`config.mk`:
```
export PLATFORM = ihp-sg13g2
export DESIGN_NAME = p2s_frame_tx
export DESIGN_NICKNAME = d
export VERILOG_FILES = /design/src/rtl/p2s_frame_tx.sv
export SDC_FILE = /design/constraint.sdc
export NUM_CORES = 1
export LEC_CHECK = 0
export BUFFER_PORTS_ARGS = -buffer_cell sg13g2_buf_4
export CAP_MARGIN = 30
export CELL_PAD_IN_SITES_DETAIL_PLACEMENT = 0
export CELL_PAD_IN_SITES_GLOBAL_PLACEMENT = 1
export CORE_AREA = 22 22 117 144
export CTS_CLUSTER_SIZE = 6
export DETAILED_ROUTE_END_ITERATION = 10
export DIE_AREA = 0 0 139 166
export HOLD_SLACK_MARGIN = 0.08
export MAX_ROUTING_LAYER = Metal4
export PLACE_DENSITY_LB_ADDON = 0.1
export SLEW_MARGIN = 25
export SYNTH_ARGS = -nofsm -noshare
export SYNTH_HDL_FRONTEND = slang
export SYNTH_SLANG_ARGS = --single-unit
```
`constraint.sdc`:
```
create_clock -name CLOCK_50 -period 3.85 [get_ports CLOCK_50]
set_clock_uncertainty 0.2 [all_clocks]
set_input_delay 0.1925 -clock CLOCK_50 [delete_from_list [all_inputs] [get_ports CLOCK_50]]
set_output_delay 0.1925 -clock CLOCK_50 [all_outputs]
set_load 0.005 [all_outputs]
```
`src/rtl/p2s_frame_tx.sv`:
```
// Parallel-to-serial async frame transmitter: start bit, DATA_W data bits, optional parity, 1-2 stop bits.
// One-word holding register behind a valid/ready handshake keeps back-to-back frames gap-free.
module p2s_frame_tx #(
    parameter int unsigned DATA_W       = 8,
    parameter int unsigned CLKS_PER_BIT = 5208,
    parameter int unsigned PARITY_EN    = 0,
    parameter int unsigned PARITY_ODD   = 0,
    parameter int unsigned STOP_BITS    = 1,
    parameter int unsigned MSB_FIRST    = 1
) (
    input  logic              CLOCK_50,
    input  logic              reset,
    input  logic [DATA_W-1:0] P_data_in,
    input  logic              data_valid,
    output logic              data_ready,
    input  logic              abort,
    output logic              S_data_out,
    output logic              busy,
    output logic              frame_done
);

    localparam int unsigned CNT_W = (CLKS_PER_BIT > 1) ? $clog2(CLKS_PER_BIT) : 1;
    localparam int unsigned BIT_W = $clog2(DATA_W);

    typedef enum logic [2:0] {
        ST_IDLE,
        ST_START,
        ST_DATA,
        ST_PARITY,
        ST_STOP
    } state_t;

    state_t             state_q, state_d;
    logic [CNT_W-1:0]   baud_q, baud_d;
    logic [BIT_W-1:0]   bitcnt_q, bitcnt_d;
    logic [DATA_W-1:0]  shift_q, shift_d;
    logic [DATA_W-1:0]  hold_q, hold_d;
    logic               hold_full_q, hold_full_d;
    logic               par_q, par_d;
    logic               line_q, line_d;
    logic               ready_q, ready_d;
    logic               busy_q, busy_d;
    logic               done_q, done_d;

    logic               accept_c;
    logic               baud_end_c;
    logic               load_c;
    logic [DATA_W-1:0]  load_word_c;

    assign data_ready = ready_q;
    assign S_data_out = line_q;
    assign busy       = busy_q;
    assign frame_done = done_q;

    always_ff @(posedge CLOCK_50) begin
        if (!reset) begin
            state_q     <= ST_IDLE;
            baud_q      <= '0;
            bitcnt_q    <= '0;
            shift_q     <= '0;
            hold_q      <= '0;
            hold_full_q <= 1'b0;
            par_q       <= 1'b0;
            line_q      <= 1'b1;
            ready_q     <= 1'b1;
            busy_q      <= 1'b0;
            done_q      <= 1'b0;
        end else begin
            state_q     <= state_d;
            baud_q      <= baud_d;
            bitcnt_q    <= bitcnt_d;
            shift_q     <= shift_d;
            hold_q      <= hold_d;
            hold_full_q <= hold_full_d;
            par_q       <= par_d;
            line_q      <= line_d;
            ready_q     <= ready_d;
            busy_q      <= busy_d;
            done_q      <= done_d;
        end
    end

    // Next-state, datapath and registered-output logic
    always_comb begin
        accept_c    = data_valid & ready_q & ~abort;
        baud_end_c  = (baud_q == CNT_W'(CLKS_PER_BIT - 1));
        state_d     = state_q;
        baud_d      = baud_end_c ? '0 : baud_q + CNT_W'(1);
        bitcnt_d    = bitcnt_q;
        shift_d     = shift_q;
        par_d       = par_q;
        hold_d      = accept_c ? P_data_in : hold_q;
        hold_full_d = hold_full_q | accept_c;
        load_c      = 1'b0;
        load_word_c = hold_q;

        unique case (state_q)
            ST_IDLE: begin
                baud_d = '0;
                if (hold_full_q) begin
                    load_c = 1'b1;
                end
            end
            ST_START: begin
                if (baud_end_c) begin
                    state_d  = ST_DATA;
                    bitcnt_d = '0;
                end
            end
            ST_DATA: begin
                if (baud_end_c) begin
                    shift_d = (MSB_FIRST != 0) ? {shift_q[DATA_W-2:0], 1'b0}
                                               : {1'b0, shift_q[DATA_W-1:1]};
                    if (bitcnt_q == BIT_W'(DATA_W - 1)) begin
                        state_d  = (PARITY_EN != 0) ? ST_PARITY : ST_STOP;
                        bitcnt_d = '0;
                    end else begin
                        bitcnt_d = bitcnt_q + BIT_W'(1);
                    end
                end
            end
            ST_PARITY: begin
                if (baud_end_c) begin
                    state_d  = ST_STOP;
                    bitcnt_d = '0;
                end
            end
            ST_STOP: begin
                if (baud_end_c) begin
                    if (bitcnt_q == BIT_W'(STOP_BITS - 1)) begin
                        // A word handed over during the last stop cycle bypasses the holding register
                        if (hold_full_q) begin
                            load_c = 1'b1;
                        end else if (accept_c) begin
                            load_c      = 1'b1;
                            load_word_c = P_data_in;
                        end else begin
                            state_d = ST_IDLE;
                        end
                    end else begin
                        bitcnt_d = bitcnt_q + BIT_W'(1);
                    end
                end
            end
            default: state_d = ST_IDLE;
        endcase

        if (load_c) begin
            state_d     = ST_START;
            baud_d      = '0;
            bitcnt_d    = '0;
            shift_d     = load_word_c;
            par_d       = (^load_word_c) ^ 1'(PARITY_ODD);
            hold_full_d = 1'b0;
        end

        if (abort) begin
            state_d     = ST_IDLE;
            baud_d      = '0;
            bitcnt_d    = '0;
            hold_full_d = 1'b0;
        end

        unique case (state_d)
            ST_START:  line_d = 1'b0;
            ST_DATA:   line_d = (MSB_FIRST != 0) ? shift_d[DATA_W-1] : shift_d[0];
            ST_PARITY: line_d = par_d;
            default:   line_d = 1'b1;
        endcase

        ready_d = ~hold_full_d & ~abort;
        busy_d  = (state_d != ST_IDLE);
        done_d  = (state_d == ST_STOP) &&
                  (baud_d == CNT_W'(CLKS_PER_BIT - 1)) &&
                  (bitcnt_d == BIT_W'(STOP_BITS - 1));
    end

endmodule

```
==> results.ini, run 1 <==
[status]
status=complete, no violations

[cts]
htreeDepth=3
clock-sinks=41
cts_tree=done
cts_buffers=9
clockBufferDepth=2
post-cts-setup-buffers=0
clk_latency_ps=240
clk_pin_slew_ps=40
cts-root-buf=buf_4

[synth]
yosysSeqAreaShare_pct=44.6
synth.largest_area_cell=dfrbpq_1
ys_warn_count=1
synth.distinct_cells=35
syn_area_um2=4500
netlist_instances=274
ys_seq_elements=41
yosys.area.top_type_share_pct=44.6
avgSynthCellArea_um2=16.4
synth.area.top_cells=dfrbpq_1, mux2_1, xnor2_1
yosysMostFrequentCell=dfrbpq_1
synth_flop_cell=dfrbpq_1
synth_commonest_cells=dfrbpq_1, nor2_1, nand2_1

[global_routing]
grt_usage_pct=6.79
grt_max_degree=9
grt_antenna_before_repair=0
grt-ovfl-total=0
grt_pass1_vias=2057
grt_pass1_wl_um=12600

[place]
gp_congestion=0.593
post-dp-hpwl_um=5960
post-place-ws_ps=1890
post-place-cells=328
placed_area_um2=4900
io_buffers=15

[run]
max_cap_viol_count=0

[die]
die-area_um2=23100
die_y_um=166
fp.coreArea_um2=11400
taps=0
rows=32
start_util_pct=39.3
io_pins=16
fp.dieW_um=139

[min_path]
min-delay-start=par_q$_SDFF_PN0_
holdPathEnd=par_q$_SDFF_PN0_
whs_path_depth=2
hold_class=flop to flop

[setup_path]
rrSetupSlack_ps=1560
path_max_fanout=7
crit_buf_inv=4
critPathCaptureType=flop
worstPathCellList=dlygate4sd3_1 > buf_4 > nand3b_1 > or3_1 > nor4_2 > buf_1 > nand2b_1 > nand3_1 > nor2b_1 > dlygate4sd3_1
cpMostUsedCell=dlygate4sd3_1
r2r_start=baud_q[0]$_SDFF_PN0_
critPathMaxStageDelay_ps=370
setup.worst_path.start_class=primary input
cp.required_ps=3770
rr_worst_depth=8
critPathTopFamily=buffers and inverters
cp.arrival_ps=2230
crit_slowest_cell=dlygate4sd3_1
path_class=primary input to flop
rr_endpoint=shift_q[0]$_SDFFE_PN0P_

[cells_and_area]
fillers=730
postLayoutCoreUtil_pct=45.9
area_growth_pct=16.7
design_area_um2=5250
nets=362
num_antenna_cells=0
layout-drive-gt1-share_pct=9.01
instances_no_fill=355

[timing]
rsz0062_at_grt=false
layout_min_cycle_time_ps=2310
fin_ws_ps=1540
fmax_ghz=0.432
drv_fanout=0
max-slew-margin-rel_pct=83.0
post-route-period-util_pct=60.1
setup_viol=0
final.setup.tns_ps=0
worstMarginPinSlew_ps=426
slew_violations=0
timing.final.hold_violations=0

[pwr]
leakagePower_nw=402
ir_drop_uv=1390
p_per_area_nw_per_um2=159

[routing]
first_pass_iters=6
vias=1927
routed_wl_um=7740
wl_metal2_um=4690
routed_via_density=5.43
dr_wl_metal4_um=111
drc_errors=0
ant_nets=0
wl_per_cell_um=21.8
route.metal3.wl_um=2940
drtIter0Drc=88

final cells by class:
cell class | instances | area [um^2] | area share [%]
Inverter | 10 | 54.4 | 1.04
Tie cell | 41 | 298 | 5.66
Clock inverter | 7 | 38.1 | 0.725
Multi-Input combinational cell | 211 | 2250 | 42.9
Timing Repair Buffer | 36 | 470 | 8.95
Sequential cell | 41 | 2010 | 38.2
Clock buffer | 9 | 131 | 2.49
layout by cell type, fill, tap and decap left out:
cell,netlist,layout
a221oi_1,4,4
dlygate4sd3_1,0,11
o21ai_1,16,16
nor3_1,8,8
and2_1,14,14
nand2_1,24,24
a22oi_1,9,9
buf_1,2,10
xor2_1,6,6
nand2b_1,6,6
nand3b_1,1,1
dfrbpq_1,41,41
and4_1,3,3
nor4_2,1,1
nand4_1,8,8
nor2b_2,2,2
a21oi_1,12,12
xnor2_1,19,19
nor4_1,1,1
mux2_1,18,18
or2_2,1,1
tiehi,1,41
buf_4,0,24
nor2_2,2,2
nand2_2,1,1
inv_1,10,17
nand3_1,10,10
a21o_1,3,3
or2_1,4,4
or3_1,3,3
nor2_1,28,28
nor2b_1,5,5
or4_1,1,1
or3_2,1,1
how the worst max path moves through the flow:
stage / from / end / depth (start not counted)
2_1_floorplan: baud_q[0]$_SDFF_PN0_ / shift_q[2]$_SDFFE_PN0P_ / 7
3_3_place_gp: baud_q[0]$_SDFF_PN0_ / shift_q[2]$_SDFFE_PN0P_ / 7
3_5_place_dp: baud_q[0]$_SDFF_PN0_ / shift_q[1]$_SDFFE_PN0P_ / 7
4_1_cts: baud_q[0]$_SDFF_PN0_ / shift_q[0]$_SDFFE_PN0P_ / 8
5_1_grt: baud_q[0]$_SDFF_PN0_ / shift_q[0]$_SDFFE_PN0P_ / 8
6_report: abort / shift_q[0]$_SDFFE_PN0P_ / 10
flip-flops by register name (all words and copies together) (netlist names):
| name | cells |
|---|---|
| state_q | 3 |
| S_data_out | 1 |
| bitcnt_q | 3 |
| shift_q | 8 |
| busy | 1 |
| baud_q | 13 |
| par_q | 1 |
| hold_full_q | 1 |
| frame_done | 1 |
| data_ready | 1 |
| hold_q | 8 |
repair_timing:
item,4_1_cts,5_1_grt
hold endpoints to repair,22,0
hold buffers,11,0
resized for setup,0,0
worst reg2reg max path, delay by kind of cell (launching register included):
family        cells  stage delay (ps)
simple gates      6             1130
buf+inv           2              610
flops             1              250
per-layer routing:
metal / global-route usage [%] / share of wire [%]
Metal2: 13.9 / 61
Metal3: 6.57 / 38
Metal4: 0 / 1.4
Metal5: - / 0
kinds of logic (layout without fill, tap and decap cells):
family	count (synthesis)	in the layout	synth area share, %
AO/OA/AOI/OAI	44	44	9.95
XOR/XNOR	25	25	8.07
buffers and inverters	21	62	5.12
flip-flops	41	41	44.6
multiplexers	18	18	7.26
other	1	41	0.161
AND/OR/NAND/NOR	124	124	24.8
metrics by stage:
stage / power [mW] / hold WS, ps
after floorplan: 0.626 / 71.4
after global placement: 0.641 / 86.9
after detailed placement: 0.641 / 86.1
after CTS: 0.847 / 98.5
after global routing: 0.867 / 108
final: 0.837 / 93.9
where the power goes:
group          switching, mW  internal, mW
Clock                  0.106        0.0914
Combinational         0.0253        0.0316
Sequential           0.00295         0.580
Total                  0.134         0.703
Note: power is estimated with default switching activity, not from simulation.
==> inputs of run 2 (changes only) <==
==> constraint.sdc (replaced) <==
create_clock -name CLOCK_50 -period 2.1 [get_ports CLOCK_50]
set_clock_uncertainty 0.2 [all_clocks]
set_input_delay 0.105 -clock CLOCK_50 [delete_from_list [all_inputs] [get_ports CLOCK_50]]
set_output_delay 0.105 -clock CLOCK_50 [all_outputs]
set_load 0.005 [all_outputs]
==> results.ini, run 2 (synthesis results as in run 1) <==
[timing]
worstMarginPinSlew_ps=414
post-route-period-util_pct=95.0
max-slew-margin-rel_pct=83.5
final.setup.tns_ps=0
drv_fanout=0
timing.final.hold_violations=0
slew_violations=0
layout_min_cycle_time_ps=2000
fmax_ghz=0.501
rsz0062_at_grt=false
setup_viol=0

[global_routing]
grt-ovfl-total=0
grt_usage_pct=6.78
grt_antenna_before_repair=0
grt_max_degree=9
grt_pass1_vias=2000
grt_pass1_wl_um=12500

[min_path]
min-delay-start=par_q$_SDFF_PN0_
hold_class=flop to flop
holdPathEnd=par_q$_SDFF_PN0_
whs_path_depth=2

[place]
post-place-cells=331
io_buffers=15
gp_congestion=0.596
post-dp-hpwl_um=5940

[setup_path]
r2r_start=baud_q[0]$_SDFF_PN0_
critPathCaptureType=flop
cp.arrival_ps=1910
rrSetupSlack_ps=240
rr_endpoint=data_ready$_SDFF_PN1_
rr_worst_depth=7
path_max_fanout=6
path_class=primary input to flop
setup.worst_path.start_class=primary input
cp.required_ps=2010

[cts]
clk_latency_ps=230
clk_pin_slew_ps=50
clockBufferDepth=2
htreeDepth=3
cts_tree=done
post-cts-setup-buffers=0
cts-root-buf=buf_4
clock-sinks=41
cts_buffers=9

[cells_and_area]
num_antenna_cells=0
reg_top3=baud_q x13, hold_q x8, shift_q x8
final_cell_mix=dfrbpq_1, tiehi, nor2_1
layout-drive-gt1-share_pct=8.91
instances_no_fill=359
nets=366
area_growth_pct=17.6
top_register=baud_q
largest_reg_flops=13

[run]
max_cap_viol_count=0

[die]
io_pins=16
taps=0
fp.dieW_um=139
start_util_pct=39.3
fp.coreArea_um2=11400
rows=32
die_y_um=166
die-area_um2=23100

[routing]
wl_per_cell_um=21.3
routed_wl_um=7640
drtIter0Drc=105
vias=1994
drc_errors=0
ant_nets=0
routed_via_density=5.55
first_pass_iters=4

[pwr]
p_per_area_nw_per_um2=290
leakagePower_nw=403
ir_drop_uv=1540

[status]
status=complete, no violations

run 2: cell count changes in the layout (fill, tap and decap cells not counted), sizes merged:
cell         delta
buf             +3
dlygate4sd3     +1
run 2: layer usage:
layer | routed length [um] | vias to the layer above | global-route usage (%)
Metal5 | 0 | - | -
Metal4 | 224 | 0 | 0
Metal3 | 2900 | 31 | 6.44
Metal2 | 4520 | 858 | 14.0
Metal1 | - | 1105 | -
run 2: cell type report:
type                            count  area (um^2)
Sequential cell                    41         2010
Fill cell                         699         6150
Clock buffer                        9          131
Timing Repair Buffer               40          508
Clock inverter                      7         38.1
Multi-Input combinational cell    211         2250
Inverter                           10         54.4
Tie cell                           41          298
run 2: per-stage QoR:
step	hold WS, ps	cell area, um^2	utilization (%)	worst slack, ps	total power [mW]
5_1_grt	118	5290	46.3	45.7	1.59
6_report	98.5	5290	46.3	104	1.53
4_1_cts	103	5290	46.3	138	1.55
3_5_place_dp	86.6	4930	43.1	402	1.18
3_3_place_gp	84.5	4930	43.1	432	1.17
2_1_floorplan	-13.3	4790	-	573	1.15
run 2: worst max-delay path by stage:
stage / startpoint / to / slack (ps)
2_1_floorplan: baud_q[0]$_SDFF_PN0_ / shift_q[2]$_SDFFE_PN0P_ / 570
3_3_place_gp: baud_q[0]$_SDFF_PN0_ / shift_q[1]$_SDFFE_PN0P_ / 430
3_5_place_dp: baud_q[0]$_SDFF_PN0_ / shift_q[1]$_SDFFE_PN0P_ / 400
4_1_cts: abort / data_ready$_SDFF_PN1_ / 140
5_1_grt: abort / data_ready$_SDFF_PN1_ / 50
6_report: abort / data_ready$_SDFF_PN1_ / 100
run 2: worst max-delay path: stages:
cell and delay (ps):
dlygate4sd3_1 360, buf_4 100, nand3b_1 210, or2_2 190, a221oi_1 230, and2_1 210, nor2_1 60, o21ai_1 70
dlygate4sd3_1 370
run 2: what timing repair did:
item                                   in CTS  in global routing
hold buffers                               12                  0
resized for setup                           0                  0
setup endpoints to repair                   0                  0
endpoints found under the hold margin      27                  0
run 2: power breakdown:
group	total (mW)	internal (mW)	switching [mW]
Combinational	0.106	0.0597	0.0464
Sequential	1.07	1.06	0.00540
Clock	0.357	0.168	0.189
==> inputs of run 3 (changes only) <==
--- a/config.mk
+++ b/config.mk
@@ -5,14 +5,15 @@
 export SDC_FILE = /design/constraint.sdc
 export NUM_CORES = 1
 export LEC_CHECK = 0
+export ABC_AREA = 1
 export BUFFER_PORTS_ARGS = -buffer_cell sg13g2_buf_4
 export CAP_MARGIN = 30
 export CELL_PAD_IN_SITES_DETAIL_PLACEMENT = 0
 export CELL_PAD_IN_SITES_GLOBAL_PLACEMENT = 1
-export CORE_AREA = 22 22 117 144
+export CORE_AREA = 22 22 118 144
 export CTS_CLUSTER_SIZE = 6
 export DETAILED_ROUTE_END_ITERATION = 10
-export DIE_AREA = 0 0 139 166
+export DIE_AREA = 0 0 140 166
 export HOLD_SLACK_MARGIN = 0.08
 export MAX_ROUTING_LAYER = Metal4
 export PLACE_DENSITY_LB_ADDON = 0.1
==> results.ini, run 3 <==
[global_routing]
gr-usage-metal3_pct=7.29
top_usage_layer=Metal2
grt_max_degree=9
grt_usage_pct=7.81
grt_pass1_wl_um=14500
grt_antenna_before_repair=0
grtUsagemetal4_pct=0
grt_pass1_vias=2395
grt-ovfl-total=0
use_metal2_pct=16.3

[min_path]
min-delay-start=baud_q[0]$_SDFF_PN0_
hold_class=flop to flop

[synth]
synthMuxAreaShare_pct=0
ys_warn_count=1
yosysSeqAreaShare_pct=44.1
avgSynthCellArea_um2=13.4
synth.largest_area_cell=dfrbpq_1
synth-simple-area-share_pct=35.2
yosysMostFrequentCell=nand2_1
netlist_instances=340
synth.distinct_cells=29
synth.area.top_cells=dfrbpq_1, nand2_1, nor2_1
syn_area_um2=4550
synth_compound_area_share_pct=7.21
synth_comb_area_leader=simple AND/OR/NAND/NOR gates
synth_xor_area_share_pct=5.74
yosys.area.top_type_share_pct=44.1
ys_seq_elements=41
synth_commonest_cells=nand2_1, nor2_1, inv_1
synth_flop_cell=dfrbpq_1

[routing]
routed_via_density=5.13
routed_wl_um=8790
dr_wl_metal4_um=108
route.metal3.wl_um=3170
wl_per_cell_um=20.2
drtIter0Drc=108
first_pass_iters=6
ant_nets=0
drc_errors=0
wl_metal2_um=5510
vias=2237

[cells_and_area]
layout-drive-gt1-share_pct=12.8
num_antenna_cells=0
area_growth_pct=22.2
final_cell_mix=nand2_1, nor2_1, inv_1
nets=443
largest_reg_flops=13
layout.cells.most_common=nand2_1
reg_top3=baud_q x13, hold_q x8, shift_q x8
top_register=baud_q
fillers=729

[setup_path]
critPathCaptureType=flop
cp.required_ps=2020
rrSetupSlack_ps=230
path_class=primary input to flop
cp.arrival_ps=1820
r2r_start=state_q[1]$_SDFF_PN0_
startpoint=abort
setup.worst_path.start_class=primary input
path_max_fanout=8

[die]
die_y_um=166
fp.dieW_um=140
rows=32
fp.coreArea_um2=11600
die-area_um2=23200
taps=0
start_util_pct=39.4
io_pins=16

[run]
max_cap_viol_count=0

[timing]
timing.final.hold_violations=0
drv_fanout=0
max-slew-margin-rel_pct=89.0
layout_min_cycle_time_ps=1900
post-route-period-util_pct=90.5
setup_viol=0
rsz0062_at_grt=false
fmax_ghz=0.526
final.setup.tns_ps=0
slew_violations=0
holdWs_ps=109
worstMarginPinSlew_ps=276

[cts]
cts_buffers=9
cts-root-buf=buf_4
clockBufferDepth=2
clk_latency_ps=240
htreeDepth=3
clock-sinks=41
clk_pin_slew_ps=50
cts_tree=done

[pwr]
leakagePower_nw=391
p_sw_share_pct=17.2
ir_drop_uv=2090
pwr-share-seq_pct=68.5
combPwrFrac_pct=8.0
clkPwrFrac_pct=23.5
p_int_mw=1.29
p_per_area_nw_per_um2=281
p_sw_mw=0.269

[status]
status=complete, no violations

[place]
io_buffers=15
post-dp-hpwl_um=6830
gp_congestion=0.575

run 3: cell count changes after synthesis, moves of 10 or more:
cell     before  now
mux2_1       18    0
inv_1        10   43
and2_1       14    1
nand2_1      24   74
nor2_1       28   56
nand2_2       1   11
run 3: logic make-up after synthesis:
family / after synthesis
AO/OA/AOI/OAI: 32
XOR/XNOR: 18
buffers and inverters: 54
flip-flops: 41
other: 1
AND/OR/NAND/NOR: 194
run 3: critical path: stages:
cell and delay (ps):
dlygate4sd3_1 360, buf_4 120, inv_1 50, nand3_1 50
buf_4 100, buf_8 80, nand2_1 60, nand2_1 60
nand4_1 180, nand2_2 90, xor2_1 150, xnor2_1 110
nand2_1 60, nand3_1 60, nand3_1 90, nand2_1 50
nand2_1 40
run 3: layout make-up:
cell class	instances	area, um^2	share of cell area (%)
timing repair buffer	48	630	11.3
clock buffer	9	131	2.35
multi-input combinational	244	2200	39.6
tie	41	298	5.35
inverter	46	256	4.60
clock inverter	7	38.1	0.685
sequential	41	2010	36.1
run 3: power by group through the flow:
| stage | logic [mW] | registers (mW) | clock network, mW |
|---|---|---|---|
| 2_1_floorplan | 0.0679 | 1.08 | 0 |
| 3_3_place_gp | 0.103 | 1.08 | 0 |
| 3_5_place_dp | 0.103 | 1.08 | 0 |
| 4_1_cts | 0.121 | 1.07 | 0.389 |
| 5_1_grt | 0.140 | 1.07 | 0.419 |
| 6_report | 0.125 | 1.07 | 0.367 |
run 3: repair_timing:
item / in CTS / in global routing
gates resized for setup: 0 / 4
hold buffers: 14 / 1
endpoints found under the setup margin: 0 / 3
endpoints found under the hold margin: 21 / 1
setup buffers: 0 / 2
run 3: metrics by stage:
stage / setup WS [ps] / std cells / cell area (um^2) / util, % / total power, mW
global route: 11.7 / 436 / 5560 / 48.1 / 1.63
global placement: 149 / 403 / 5110 / 44.2 / 1.19
CTS: 94.1 / 433 / 5510 / 47.7 / 1.58
detailed placement: 165 / 403 / 5110 / 44.2 / 1.19
floorplan: 456 / 380 / 4840 / - / 1.15
finish: 199 / 436 / 5560 / 48.1 / 1.56
run 3: per-layer routing:
metal / share of wire, % / vias up
Metal5: 0 / -
Metal4: 1.2 / 0
Metal3: 36 / 28
Metal2: 63 / 954
Metal1: - / 1255
run 3: final timing paths:
path                                end  cells past startpoint
setup reg to reg  S_data_out$_SDFF_PN1_                     14
setup / recovery  S_data_out$_SDFF_PN1_                     17
hold reg to reg    baud_q[0]$_SDFF_PN0_                      1
hold / removal     baud_q[0]$_SDFF_PN0_                      1
